$ cat src/rtl/trade_report_framer_pkg.sv
// Shared constants, trade entry layout and frame byte selection for the trade report framer.
package trade_report_framer_pkg;

  localparam int unsigned FRAME_LEN = 12;
  localparam int unsigned SEQ_HI    = 1;
  localparam int unsigned TS_0      = 3;
  localparam int unsigned INFO_0    = 7;
  localparam int unsigned CHK       = 11;
  localparam int unsigned IDX_W     = 4;
  localparam int unsigned SEQ_W     = 16;
  localparam int unsigned TS_W      = 32;
  localparam int unsigned INFO_W    = 32;
  localparam int unsigned ENTRY_W   = 80;

  localparam logic [7:0] SOF_BYTE = 8'hA5;

  // One buffered trade: stamped sequence, timestamp and the opaque trade word.
  typedef struct packed {
    logic [SEQ_W-1:0]  seq;
    logic [TS_W-1:0]   ts;
    logic [INFO_W-1:0] info;
  } trade_entry_t;

  typedef enum logic {
    IDLE = 1'b0,
    SEND = 1'b1
  } state_t;

  // Byte idx of the serialised frame; the checksum is derived from the same bytes.
  function automatic logic [7:0] frame_byte(input trade_entry_t e, input logic [IDX_W-1:0] idx);
    logic [7:0] b [FRAME_LEN];
    logic [7:0] r;
    b[0]          = SOF_BYTE;
    b[SEQ_HI]     = e.seq[15:8];
    b[SEQ_HI+1]   = e.seq[7:0];
    b[TS_0]       = e.ts[31:24];
    b[TS_0+1]     = e.ts[23:16];
    b[TS_0+2]     = e.ts[15:8];
    b[TS_0+3]     = e.ts[7:0];
    b[INFO_0]     = e.info[31:24];
    b[INFO_0+1]   = e.info[23:16];
    b[INFO_0+2]   = e.info[15:8];
    b[INFO_0+3]   = e.info[7:0];
    b[CHK]        = b[0] ^ b[1] ^ b[2] ^ b[3] ^ b[4] ^ b[5] ^ b[6] ^ b[7] ^ b[8] ^ b[9] ^ b[10];
    r = 8'h00;
    if (idx < IDX_W'(FRAME_LEN)) r = b[idx];
    return r;
  endfunction

endpackage

$ cat src/rtl/trade_report_framer_sync_fifo.sv
// Single-clock FIFO with registered level/full/empty; read data is the head entry.
module sync_fifo #(
  parameter int unsigned WIDTH = 8,
  parameter int unsigned DEPTH = 16
) (
  input  logic                       clk,
  input  logic                       rst_n,
  input  logic                       push,
  input  logic [WIDTH-1:0]           wdata,
  input  logic                       pop,
  output logic [WIDTH-1:0]           rdata_c,
  output logic [$clog2(DEPTH):0]     level,
  output logic                       full,
  output logic                       empty
);

  localparam int unsigned AW = $clog2(DEPTH);
  localparam int unsigned LW = AW + 1;

  logic [WIDTH-1:0] mem [DEPTH];
  logic [AW-1:0]    wr_ptr;
  logic [AW-1:0]    rd_ptr;
  logic             do_push;
  logic             do_pop;
  logic [LW-1:0]    level_d;

  assign do_push = push && !full;
  assign do_pop  = pop && !empty;
  assign level_d = level + LW'(do_push) - LW'(do_pop);
  assign rdata_c = mem[rd_ptr];

  // Storage array; no reset needed since empty gates every read.
  always_ff @(posedge clk) begin
    if (do_push) mem[wr_ptr] <= wdata;
  end

  // Pointers and occupancy flags.
  always_ff @(posedge clk or negedge rst_n) begin
    if (!rst_n) begin
      wr_ptr <= '0;
      rd_ptr <= '0;
      level  <= '0;
      full   <= 1'b0;
      empty  <= 1'b1;
    end else begin
      if (do_push) wr_ptr <= wr_ptr + AW'(1);
      if (do_pop)  rd_ptr <= rd_ptr + AW'(1);
      level <= level_d;
      full  <= (level_d == LW'(DEPTH));
      empty <= (level_d == '0);
    end
  end

endmodule

$ cat src/rtl/trade_report_framer.sv
// Stamps trade pulses with sequence/timestamp, buffers them and streams 12-byte frames.
module trade_report_framer
  import trade_report_framer_pkg::*;
#(
  parameter int unsigned FIFO_DEPTH = 16,
  parameter int unsigned CNT_WIDTH  = 16
) (
  input  logic                         clk,
  input  logic                         rst_n,
  input  logic                         trade_valid,
  input  logic [31:0]                  trade_info,
  output logic [7:0]                   m_data,
  output logic                         m_valid,
  input  logic                         m_ready,
  output logic                         m_last,
  output logic [$clog2(FIFO_DEPTH):0]  fifo_level,
  output logic [CNT_WIDTH-1:0]         overflow_count
);

  logic [SEQ_W-1:0]   seq_q;
  logic [TS_W-1:0]    ts_q;
  trade_entry_t       cap_entry;
  logic [ENTRY_W-1:0] fifo_rdata_c;
  logic               fifo_full;
  logic               fifo_empty;
  logic               fifo_pop;

  state_t             state_q, state_d;
  logic [IDX_W-1:0]   idx_q, idx_d;
  trade_entry_t       frame_q, frame_d;
  logic               m_valid_d;
  logic               m_last_d;
  logic [7:0]         m_data_d;

  assign cap_entry = '{seq: seq_q, ts: ts_q, info: trade_info};

  sync_fifo #(
    .WIDTH (ENTRY_W),
    .DEPTH (FIFO_DEPTH)
  ) u_fifo (
    .clk     (clk),
    .rst_n   (rst_n),
    .push    (trade_valid),
    .wdata   (cap_entry),
    .pop     (fifo_pop),
    .rdata_c (fifo_rdata_c),
    .level   (fifo_level),
    .full    (fifo_full),
    .empty   (fifo_empty)
  );

  // Free-running timestamp, per-pulse sequence and saturating drop counter.
  always_ff @(posedge clk or negedge rst_n) begin
    if (!rst_n) begin
      ts_q           <= '0;
      seq_q          <= '0;
      overflow_count <= '0;
    end else begin
      ts_q <= ts_q + TS_W'(1);
      if (trade_valid) seq_q <= seq_q + SEQ_W'(1);
      if (trade_valid && fifo_full && (overflow_count != '1))
        overflow_count <= overflow_count + CNT_WIDTH'(1);
    end
  end

  // Framer state, byte index, frame register and registered stream outputs.
  always_ff @(posedge clk or negedge rst_n) begin
    if (!rst_n) begin
      state_q <= IDLE;
      idx_q   <= '0;
      frame_q <= '0;
      m_valid <= 1'b0;
      m_last  <= 1'b0;
      m_data  <= '0;
    end else begin
      state_q <= state_d;
      idx_q   <= idx_d;
      frame_q <= frame_d;
      m_valid <= m_valid_d;
      m_last  <= m_last_d;
      m_data  <= m_data_d;
    end
  end

  // Next state: pop one entry when idle, walk the 12 bytes on handshakes.
  always_comb begin
    state_d  = state_q;
    idx_d    = idx_q;
    frame_d  = frame_q;
    fifo_pop = 1'b0;
    unique case (state_q)
      IDLE: begin
        if (!fifo_empty) begin
          fifo_pop = 1'b1;
          frame_d  = trade_entry_t'(fifo_rdata_c);
          idx_d    = '0;
          state_d  = SEND;
        end
      end
      SEND: begin
        if (m_ready) begin
          if (idx_q == IDX_W'(CHK)) begin
            idx_d   = '0;
            state_d = IDLE;
          end else begin
            idx_d = idx_q + IDX_W'(1);
          end
        end
      end
      default: state_d = IDLE;
    endcase
    m_valid_d = (state_d == SEND);
    m_last_d  = m_valid_d && (idx_d == IDX_W'(CHK));
    m_data_d  = m_valid_d ? frame_byte(frame_d, idx_d) : 8'h00;
  end

endmodule
$ cat config.mk
export PLATFORM = asap7
export DESIGN_NAME = trade_report_framer
export DESIGN_NICKNAME = d
export VERILOG_FILES = /design/src/rtl/trade_report_framer_pkg.sv /design/src/rtl/trade_report_framer_sync_fifo.sv /design/src/rtl/trade_report_framer.sv
export SDC_FILE = /design/constraint.sdc
export NUM_CORES = 2
export LEC_CHECK = 0
export BUFFER_PORTS_ARGS = -buffer_cell BUFx2_ASAP7_75t_R
export CORE_MARGIN = 1
export CORE_UTILIZATION = 56
export CORNER = TC
export CTS_CLUSTER_SIZE = 10
export DETAILED_ROUTE_END_ITERATION = 10
export GPL_TIMING_DRIVEN = 0
export HOLD_SLACK_MARGIN = 3.0
export PLACE_DENSITY = 0.74
export SLEW_MARGIN = 20
export SYNTH_ARGS = -nofsm -noshare
export SYNTH_HDL_FRONTEND = slang
export SYNTH_SLANG_ARGS = --single-unit
$ cat constraint.sdc
# times in ps, capacitances in fF
create_clock -name clk -period 610 [get_ports clk]
set_input_delay 0 -clock clk [delete_from_list [all_inputs] [get_ports clk]]
set_output_delay 0 -clock clk [all_outputs]
set_load 5 [all_outputs]
$ cat asap7_excerpts/config.mk
# Excerpt of asap7/config.mk
# A value set with ?= is a default, which the design's own settings replace.
export DONT_USE_CELLS          = *x1p*_ASAP7* *xp*_ASAP7*
export DONT_USE_CELLS          += SDF* ICG*
export MIN_ROUTING_LAYER       ?= M2
export MIN_CLK_ROUTING_LAYER   ?= M4
export MAX_ROUTING_LAYER       ?= M7
$ cat asap7_excerpts/tech.lef
# Excerpt of asap7/lef/asap7_tech_1x_201209.lef
LAYER M1
  TYPE ROUTING ;
  DIRECTION VERTICAL ;
  PITCH 0.036 ;
  WIDTH 0.018 ;
END M1
LAYER M2
  TYPE ROUTING ;
  DIRECTION HORIZONTAL ;
  WIDTH 0.018 ;
  PITCH 0.045 0.036 ;
END M2
LAYER M3
  TYPE ROUTING ;
  DIRECTION VERTICAL ;
  PITCH 0.036 ;
  WIDTH 0.018 ;
END M3
LAYER M4
  TYPE ROUTING ;
  DIRECTION HORIZONTAL ;
  PITCH 0.048 ;
  WIDTH 0.024 ;
END M4
LAYER M5
  TYPE ROUTING ;
  DIRECTION VERTICAL ;
  PITCH 0.048 ;
  WIDTH 0.024 ;
END M5
LAYER M6
  TYPE ROUTING ;
  DIRECTION HORIZONTAL ;
  PITCH 0.064 ;
  WIDTH 0.032 ;
END M6
LAYER M7
  TYPE ROUTING ;
  DIRECTION VERTICAL ;
  PITCH 0.064 ;
  WIDTH 0.032 ;
  TYPE ROUTING ;
  DIRECTION VERTICAL ;
END M7
# Excerpt of asap7/lef/asap7sc7p5t_28_R_1x_220121a.lef
SITE asap7sc7p5t
  CLASS CORE ;
  SIZE 0.054 BY 0.270 ;
END asap7sc7p5t
$ cat asap7_excerpts/setRC.tcl
# Excerpt of asap7/setRC.tcl
# kohm/um and fF/um, for estimates until the routed wires are extracted.
set_layer_rc -layer M2 -resistance 4.62311E-02 -capacitance 1.84542E-01
set_layer_rc -layer M3 -resistance 3.63251E-02 -capacitance 1.53955E-01
set_layer_rc -layer M4 -resistance 2.03083E-02 -capacitance 1.89434E-01
set_layer_rc -layer M5 -resistance 1.93005E-02 -capacitance 1.71593E-01
set_layer_rc -layer M6 -resistance 1.18619E-02 -capacitance 1.76146E-01
set_layer_rc -layer M7 -resistance 1.25311E-02 -capacitance 1.47030E-01
set_wire_rc -signal -resistance 3.23151E-02 -capacitance 1.73323E-01
set_wire_rc -clock -resistance 5.13971E-02 -capacitance 1.44549E-01
$ cat asap7_excerpts/cells.lib
/* Excerpt of the cell library that the flow read, with its values unchanged. It holds, for a
   selection of cell families, the type with the most total area after synthesis. It also covers
   part of the worst setup path after layout. Delay tables are given for some arcs of that path. Of
   an arc's conditions, only those that set its delay on the path are kept. All files have the units
   and conditions of the first. Everything else is left out. */
/* asap7/lib/NLDM/asap7sc7p5t_AO_RVT_TT_nldm_211120.lib.gz */
library (asap7sc7p5t_AO_RVT_TT_nldm_211120) {
  delay_model : table_lookup;
  capacitive_load_unit (1,ff);
  leakage_power_unit : "1pW";
  time_unit : "1ps";
  voltage_unit : "1V";
  nom_temperature : 25;
  nom_voltage : 0.7;
  operating_conditions (PVT_0P7V_25C) {
    process : 1;
    temperature : 25;
    voltage : 0.7;
  }
  lu_table_template (delay_template_7x7_x1) {
    variable_1 : input_net_transition;
    variable_2 : total_output_net_capacitance;
  }
  cell (AO21x1_ASAP7_75t_R) {
    area : 0.08748;
    leakage_power () {
      value : 121.333;
    }
    pin (Y) {
      direction : output;
      function : "(A1 * A2) + (B)";
    }
    pin (A1) {
      direction : input;
      capacitance : 0.556025;
    }
    pin (A2) {
      direction : input;
      capacitance : 0.57002;
    }
    pin (B) {
      direction : input;
      capacitance : 0.570737;
    }
  }
  cell (AOI22x1_ASAP7_75t_R) {
    area : 0.1458;
    pin (Y) {
      direction : output;
      function : "(!A1 * !B1) + (!A1 * !B2) + (!A2 * !B1) + (!A2 * !B2)";
      timing () {
        related_pin : "A2";
        timing_sense : negative_unate;
        timing_type : combinational;
        when : "(A1 * !B1 * B2)";
        cell_rise (delay_template_7x7_x1) {
          index_1 ("5, 10, 20, 40, 80, 160, 320");
          index_2 ("0.72, 1.44, 2.88, 5.76, 11.52, 23.04, 46.08");
          values ( \
            "11.3973, 14.3248, 20.0418, 31.2917, 53.6146, 98.1364, 187.098", \
            "12.8441, 15.8025, 21.5058, 32.812, 55.1667, 99.6846, 188.643", \
            "15.9519, 18.8984, 24.661, 35.9569, 58.3573, 102.889, 191.824", \
            "20.5719, 24.5059, 31.2411, 42.7246, 65.1751, 109.65, 198.319", \
            "26.7299, 32.0124, 40.9918, 55.3577, 78.5256, 122.99, 211.499", \
            "35.2731, 42.1857, 54.1904, 73.4535, 103.488, 150.671, 238.938", \
            "47.2682, 56.2948, 71.9605, 97.6858, 137.534, 198.793, 294.836" \
          );
        }
      }
    }
    pin (A1) {
      direction : input;
      capacitance : 1.07125;
    }
    pin (A2) {
      direction : input;
      capacitance : 1.20547;
    }
    pin (B1) {
      direction : input;
      capacitance : 0.977455;
    }
    pin (B2) {
      direction : input;
      capacitance : 1.12135;
    }
  }
}
/* asap7/lib/NLDM/asap7sc7p5t_INVBUF_RVT_TT_nldm_220122.lib.gz */
library (asap7sc7p5t_INVBUF_RVT_TT_nldm_211120) {
  cell (BUFx2_ASAP7_75t_R) {
    area : 0.0729;
    leakage_power () {
      value : 136.426;
    }
    pin (Y) {
      direction : output;
      function : "A";
    }
    pin (A) {
      direction : input;
      capacitance : 0.534279;
    }
  }
}
/* asap7/lib/NLDM/asap7sc7p5t_SEQ_RVT_TT_nldm_220123.lib */
library (asap7sc7p5t_SEQ_RVT_TT_nldm_220123) {
  cell (DFFHQNx1_ASAP7_75t_R) {
    area : 0.2916;
    leakage_power () {
      value : 229.737;
    }
    pin (QN) {
      direction : output;
      function : "IQN";
    }
    pin (CLK) {
      direction : input;
      capacitance : 0.474736;
    }
    pin (D) {
      direction : input;
      capacitance : 0.558822;
    }
    ff (IQN,IQNN) {
      clocked_on : "CLK";
      next_state : "!D";
    }
  }
}
/* asap7/lib/NLDM/asap7sc7p5t_SIMPLE_RVT_TT_nldm_211120.lib.gz */
library (asap7sc7p5t_SIMPLE_RVT_TT_nldm_211120) {
  lu_table_template (delay_template_7x7_x1) {
    variable_1 : input_net_transition;
    variable_2 : total_output_net_capacitance;
  }
  cell (AND3x1_ASAP7_75t_R) {
    area : 0.08748;
    leakage_power () {
      value : 100.76;
    }
    pin (Y) {
      direction : output;
      function : "(A * B * C)";
    }
    pin (A) {
      direction : input;
      capacitance : 0.589755;
    }
    pin (B) {
      direction : input;
      capacitance : 0.553015;
    }
    pin (C) {
      direction : input;
      capacitance : 0.55229;
    }
  }
  cell (NAND2x1_ASAP7_75t_R) {
    area : 0.08748;
    leakage_power () {
      value : 91.2355;
    }
    pin (Y) {
      direction : output;
      function : "(!A) + (!B)";
    }
    pin (A) {
      direction : input;
      capacitance : 0.990183;
    }
    pin (B) {
      direction : input;
      capacitance : 0.990331;
    }
  }
  cell (NOR2x2_ASAP7_75t_R) {
    area : 0.1458;
    pin (Y) {
      direction : output;
      function : "(!A * !B)";
      timing () {
        related_pin : "B";
        timing_sense : negative_unate;
        timing_type : combinational;
        cell_rise (delay_template_7x7_x1) {
          index_1 ("5, 10, 20, 40, 80, 160, 320");
          index_2 ("1.44, 2.88, 5.76, 11.52, 23.04, 46.08, 92.16");
          values ( \
            "8.34589, 11.2507, 17.0118, 28.2723, 50.7796, 95.738, 185.601", \
            "9.89096, 12.8734, 18.6496, 29.9308, 52.5435, 97.4514, 187.264", \
            "12.4282, 16.01, 21.7877, 33.1574, 55.6265, 100.49, 190.381", \
            "15.8227, 20.4957, 27.949, 39.6375, 62.1807, 107.256, 196.874", \
            "20.1114, 26.5314, 36.6688, 52.0416, 75.9927, 120.925, 210.315", \
            "25.5267, 34.1195, 47.5992, 68.4126, 100.217, 147.987, 238.288", \
            "32.1251, 43.3743, 61.5303, 89.5269, 132.023, 196.224, 293.337" \
          );
        }
      }
    }
    pin (A) {
      direction : input;
      capacitance : 1.93079;
    }
    pin (B) {
      direction : input;
      capacitance : 2.05083;
    }
  }
}
=== Use of the excerpt's cells after synthesis ===
{| class="wikitable"
|+ Instances and area
! cell !! count !! area (µm²)
|-
| DFFHQNx1 || 1280 || 373.248
|-
| AND3x1 || 885 || 77.420
|-
| AO21x1 || 854 || 74.708
|-
| BUFx2 || 797 || 58.101
|-
| NAND2x1 || 654 || 57.212
|-
| AOI22x1 || 30 || 4.374
|-
| types not in the excerpt (33) || 3245 || 380.757
|-
| all cells || 7745 || 1025.820
|}

=== Cell delays on the worst setup path of the routed design ===
With extracted wires. A load is pins plus wire; the timer also models wire resistance, so a delay can differ from the table's value at that load.

* Kind: reg-to-reg
* Launch clock arrival: 125.0 ps

{| class="wikitable"
|+ Arcs
! cell !! arc !! edges !! wire delay to the input (ps) !! input transition (ps) !! load capacitance (fF) !! cell delay (ps) !! arrival at the output (ps)
|-
| DFFASRHQNx1 || CLK to QN || rise to fall || 0.0 || 11.9 || 0.58 || 53.5 || 178.5
|-
| BUFx2 || A to Y || fall to fall || 0.0 || 19.5 || 14.51 || 43.3 || 221.8
|-
| NOR2x2 || B to Y || fall to rise || 4.3 || 60.0 || 11.76 || 45.3 || 271.3
|-
| BUFx2 || A to Y || rise to rise || 2.6 || 66.1 || 15.71 || 57.4 || 331.3
|-
| BUFx2 || A to Y || rise to rise || 11.7 || 86.1 || 17.05 || 65.2 || 408.3
|-
| AOI221x1 || A1 to Y || rise to fall || 6.1 || 86.7 || 2.71 || 52.3 || 466.7
|-
| AOI22x1 || A2 to Y || fall to rise || 0.5 || 60.5 || 7.02 || 53.2 || 520.4
|-
| AOI211x1 || A2 to Y || rise to fall || 2.8 || 79.0 || 1.74 || 41.9 || 565.2
|-
| OA211x2 || A2 to Y || fall to fall || 0.1 || 46.2 || 1.78 || 45.0 || 610.3
|-
| OA21x2 || A2 to Y || fall to fall || 0.3 || 16.8 || 0.69 || 25.4 || 636.0
|-
| OR4x1 || B to Y || fall to fall || 0.1 || 8.7 || 1.75 || 40.5 || 676.6
|-
| AND4x1 || D to Y || fall to fall || 0.1 || 21.8 || 0.75 || 22.0 || 698.8
|-
| OR3x1 || B to Y || fall to fall || 0.1 || 9.0 || 1.26 || 30.9 || 729.8
|}

* Data arrival time: 730.0 ps
* Required time: 716.3 ps
* Slack: -13.7 ps

==> impl_metrics.tcl <==
set metrics [dict create \
    cts_made_buffers 163 \
    finalCriticalPeriod_ps 624 \
    fillers 9045 \
    syn_to_final_growth_pct 12.3 \
    gr-usage-all-layers_pct 23.6 \
    fin_crit_sh_pct 102 \
    grt_max_degree 65 \
    path_max_fanout 10 \
    gp_congestion 0.732 \
    final_cells 8881 \
    slew_violations 0 \
    layout_setup_ws_ps -13.7 \
    worst_slew_pin_slew_ps 216 \
    clkLatencyLatePin_ps 126 \
    cp_common_cell "BUFx2" \
    coreArea_sq_um 1820 \
    cp_data_arrival_time_ps 730 \
    die_h_um 44.8 \
    end_kind "flip-flop" \
    insertedDiodeCount 0 \
    clk_path_buf_depth 3 \
    synth.distinct_cells 39 \
    synth_comb_area_leader "compound AO/OA/AOI/OAI gates" \
    cts_root_buffer "BUFx16f" \
    die_w_um 44.8 \
    place_inst 8382 \
    async_reset_ff_share_pct 11.9 \
    num_vias 87740 \
    first_iter_violations 2529 \
    netlist_area_sq_um 1030 \
    dr.pass1.iters 5 \
    clkTransAtPathRegs_ps 12 \
    cts_tree "built" \
    place_hpwl_um 29200 \
    die-area_sq_um 2010 \
    clock-sinks 1453 \
    ios 67 \
    start_kind "flip-flop" \
    h-tree-depth 4 \
    synth-compound-area-share_pct 27.1 \
    fmax_mhz 1600 \
    synth_xor_area_share_pct 1.17 \
    wl_per_cell_um 4.63 \
    skew_ps 18.4 \
    status "finished with violations" \
    reg2reg_depth 12 \
    regToRegSetupSlack_ps -14 \
    critPathKind "flip-flop to flip-flop" \
    drc 0 \
    grt_pass1_wl_um 53700 \
    hold_viol 0 \
    rows 158 \
    min_to "state_q" \
    startpoint "u_fifo.rd_ptr[2]" \
    worstReg2RegStart "u_fifo.rd_ptr[2]" \
    start_util_pct 56.2 \
    p_leak_nw 1000 \
    timing.slew.headroom_pct 32.4 \
    synth_fa_ha_area_share_pct 0.0199 \
    syn_inst 7745 \
    drive_gt1_share_pct 29.5 \
    min_path_type "input pin to flip-flop" \
    max_stage_delay_ps 65 \
    syn-mean-instance-area_sq_um 0.132 \
    ys_seq_elements 1453 \
    peakVddDrop_mv 7.09 \
    cp_cell_sequence "BUFx2 -> NOR2x2 -> BUFx2 -> BUFx2 -> AOI221x1 -> AOI22x1 -> AOI211x1 -> OA211x2 -> OA21x2 -> OR4x1 -> AND4x1 -> OR3x1" \
    cp.required_ps 716 \
    whs_path_depth 7 \
    gr-total-overflow 0 \
    violations "setup timing" \
    cpMaxStageDelayCell "BUFx2" \
    r2r-end "m_data[0]" \
    synth-simple-area-share_pct 21.1 \
    antenna_left 0 \
    maxCapViolCount 0 \
    ys_warn_count 1 \
    setup_viol 9 \
    vias_per_cell 9.88 \
    finalWirelength_um 41100 \
    grt_pass1_vias 70652 \
    seq_area_frac_synth_pct 42.8 \
    power_density_nw_per_um2 16000 \
    hp-start "m_ready" \
    synthFlopType "DFFHQNx1" \
    nets 8460 \
    io_buffers 66 \
    whs_ps 15.7 \
]
state kept, by name, summed over array words and instances (netlist names), 5 cells and up:
signal          cells
u_fifo.mem       1280
frame_q            80
ts_q               32
overflow_count     16
seq_q              16
m_data              8
u_fifo.level        5
cell usage in the layout, fill, tap and decap left out, drive strengths merged, types with 23 or more instances in the layout:
master	Yosys	final
AND2	338	338
OR3	213	213
NAND2	654	654
OA211	413	413
DFFASRHQN	173	173
AOI21	598	598
XOR2	37	37
AO211	23	23
AO32	29	29
XNOR2	38	38
OA21	224	224
AO221	47	47
NOR2	318	318
DFFHQN	1280	1280
INV	499	503
BUF	799	1357
AOI22	30	30
AND3	885	885
AO21	854	854
AO22	30	30
TIEHI	1	173
OAI21	30	30
AOI221	120	120
cell type report:
class	count	area, sq um	share of cell area [%]
plain buffers	797	59.3	5.15
clock buffers	217	76.6	6.65
clock inverters	10	2.95	0.256
inverters	499	21.9	1.90
multi-input cells	4993	507	44.0
flip-flops and latches	1453	439	38.1
well taps	396	11.5	1.00
tie cells	173	7.57	0.657
repair buffers	343	26.6	2.31
report_power, final:
part	internal [mW]	leakage [nW]	total, mW	switching (mW)
clock	2.82	126	4.07	1.26
combinational	3.43	553	8.08	4.65
sequential	5.37	323	6.28	0.912
cells in the mapped netlist, types with 37 or more instances:
cell type | n | area (sq um)
OA21x2 | 224 | 22.9
AO21x1 | 854 | 74.7
INVx1 | 499 | 21.8
AND2x2 | 338 | 29.6
XNOR2x2 | 38 | 6.09
BUFx2 | 797 | 58.1
AOI21x1 | 598 | 69.8
OA211x2 | 413 | 48.2
XOR2x2 | 37 | 5.93
NAND2x1 | 654 | 57.2
OR3x1 | 213 | 18.6
AND3x1 | 885 | 77.4
DFFHQNx1 | 1280 | 373
AO221x1 | 47 | 6.85
AOI221x1 | 120 | 24.5
NOR2x1 | 318 | 27.8
DFFASRHQNx1 | 173 | 65.6
timing repair:
item / 4_1_cts / 5_1_grt
setup endpoints to repair: 12 / 10
hold buffers: 259 / 0
setup buffers: 3 / 12
endpoints found under the hold margin: 708 / 0
pin swaps: 4 / 11
gates resized for setup: 18 / 71
cells by family (layout without fill, tap and decap cells):
logic type                 count (synthesis)  count (layout)
AOI/OAI and AO/OA                       2458            2458
buffers and inverters                   1298            1866
and+or+nand+nor                         2459            2459
DFF                                     1453            1453
other                                      1             173
adders and majority gates                  1               1
xor gates and xnor gates                  75              75
worst max-delay path, delay by kind of cell (launching register included):
kind	cells	cell delay, ps
flip-flops	1	53
buffers and inverters	3	166
AND/OR/NAND/NOR	4	139
AO/OA/AOI/OAI	5	218
worst max-delay path by stage:
stage	to	cells past startpoint
final	m_data[0]	12
after global placement	ts_q[31]	11
after detailed placement	ts_q[31]	11
after CTS	m_data[3]	15
after global routing	m_data[6]	14
after floorplan	ts_q[31]	11
metrics by stage:
stage          util [%]  area [sq um]  worst slack [ps]  total power, mW  TNS, ps
2_1_floorplan         -          1030              32.7             12.2        0
3_3_place_gp       57.5          1050             -45.9             13.9     -163
3_5_place_dp       57.6          1050             -49.0             14.0     -179
4_1_cts            63.0          1150            0.0920             18.0        0
5_1_grt            63.2          1150             -3.25             18.6    -3.55
6_report           63.2          1150             -13.7             18.4    -75.9
per-layer routing:
layer | vias up | global-route usage (%) | wire, um
M7 | - | 0.0770 | 30
M6 | 16 | 0.177 | 180
M5 | 173 | 10.3 | 3030
M4 | 1859 | 15.3 | 9190
M3 | 10985 | 43.5 | 17800
M2 | 46921 | 48.0 | 10900
M1 | 27786 | - | -
No activity file was read; power rests on OpenSTA's default activity.
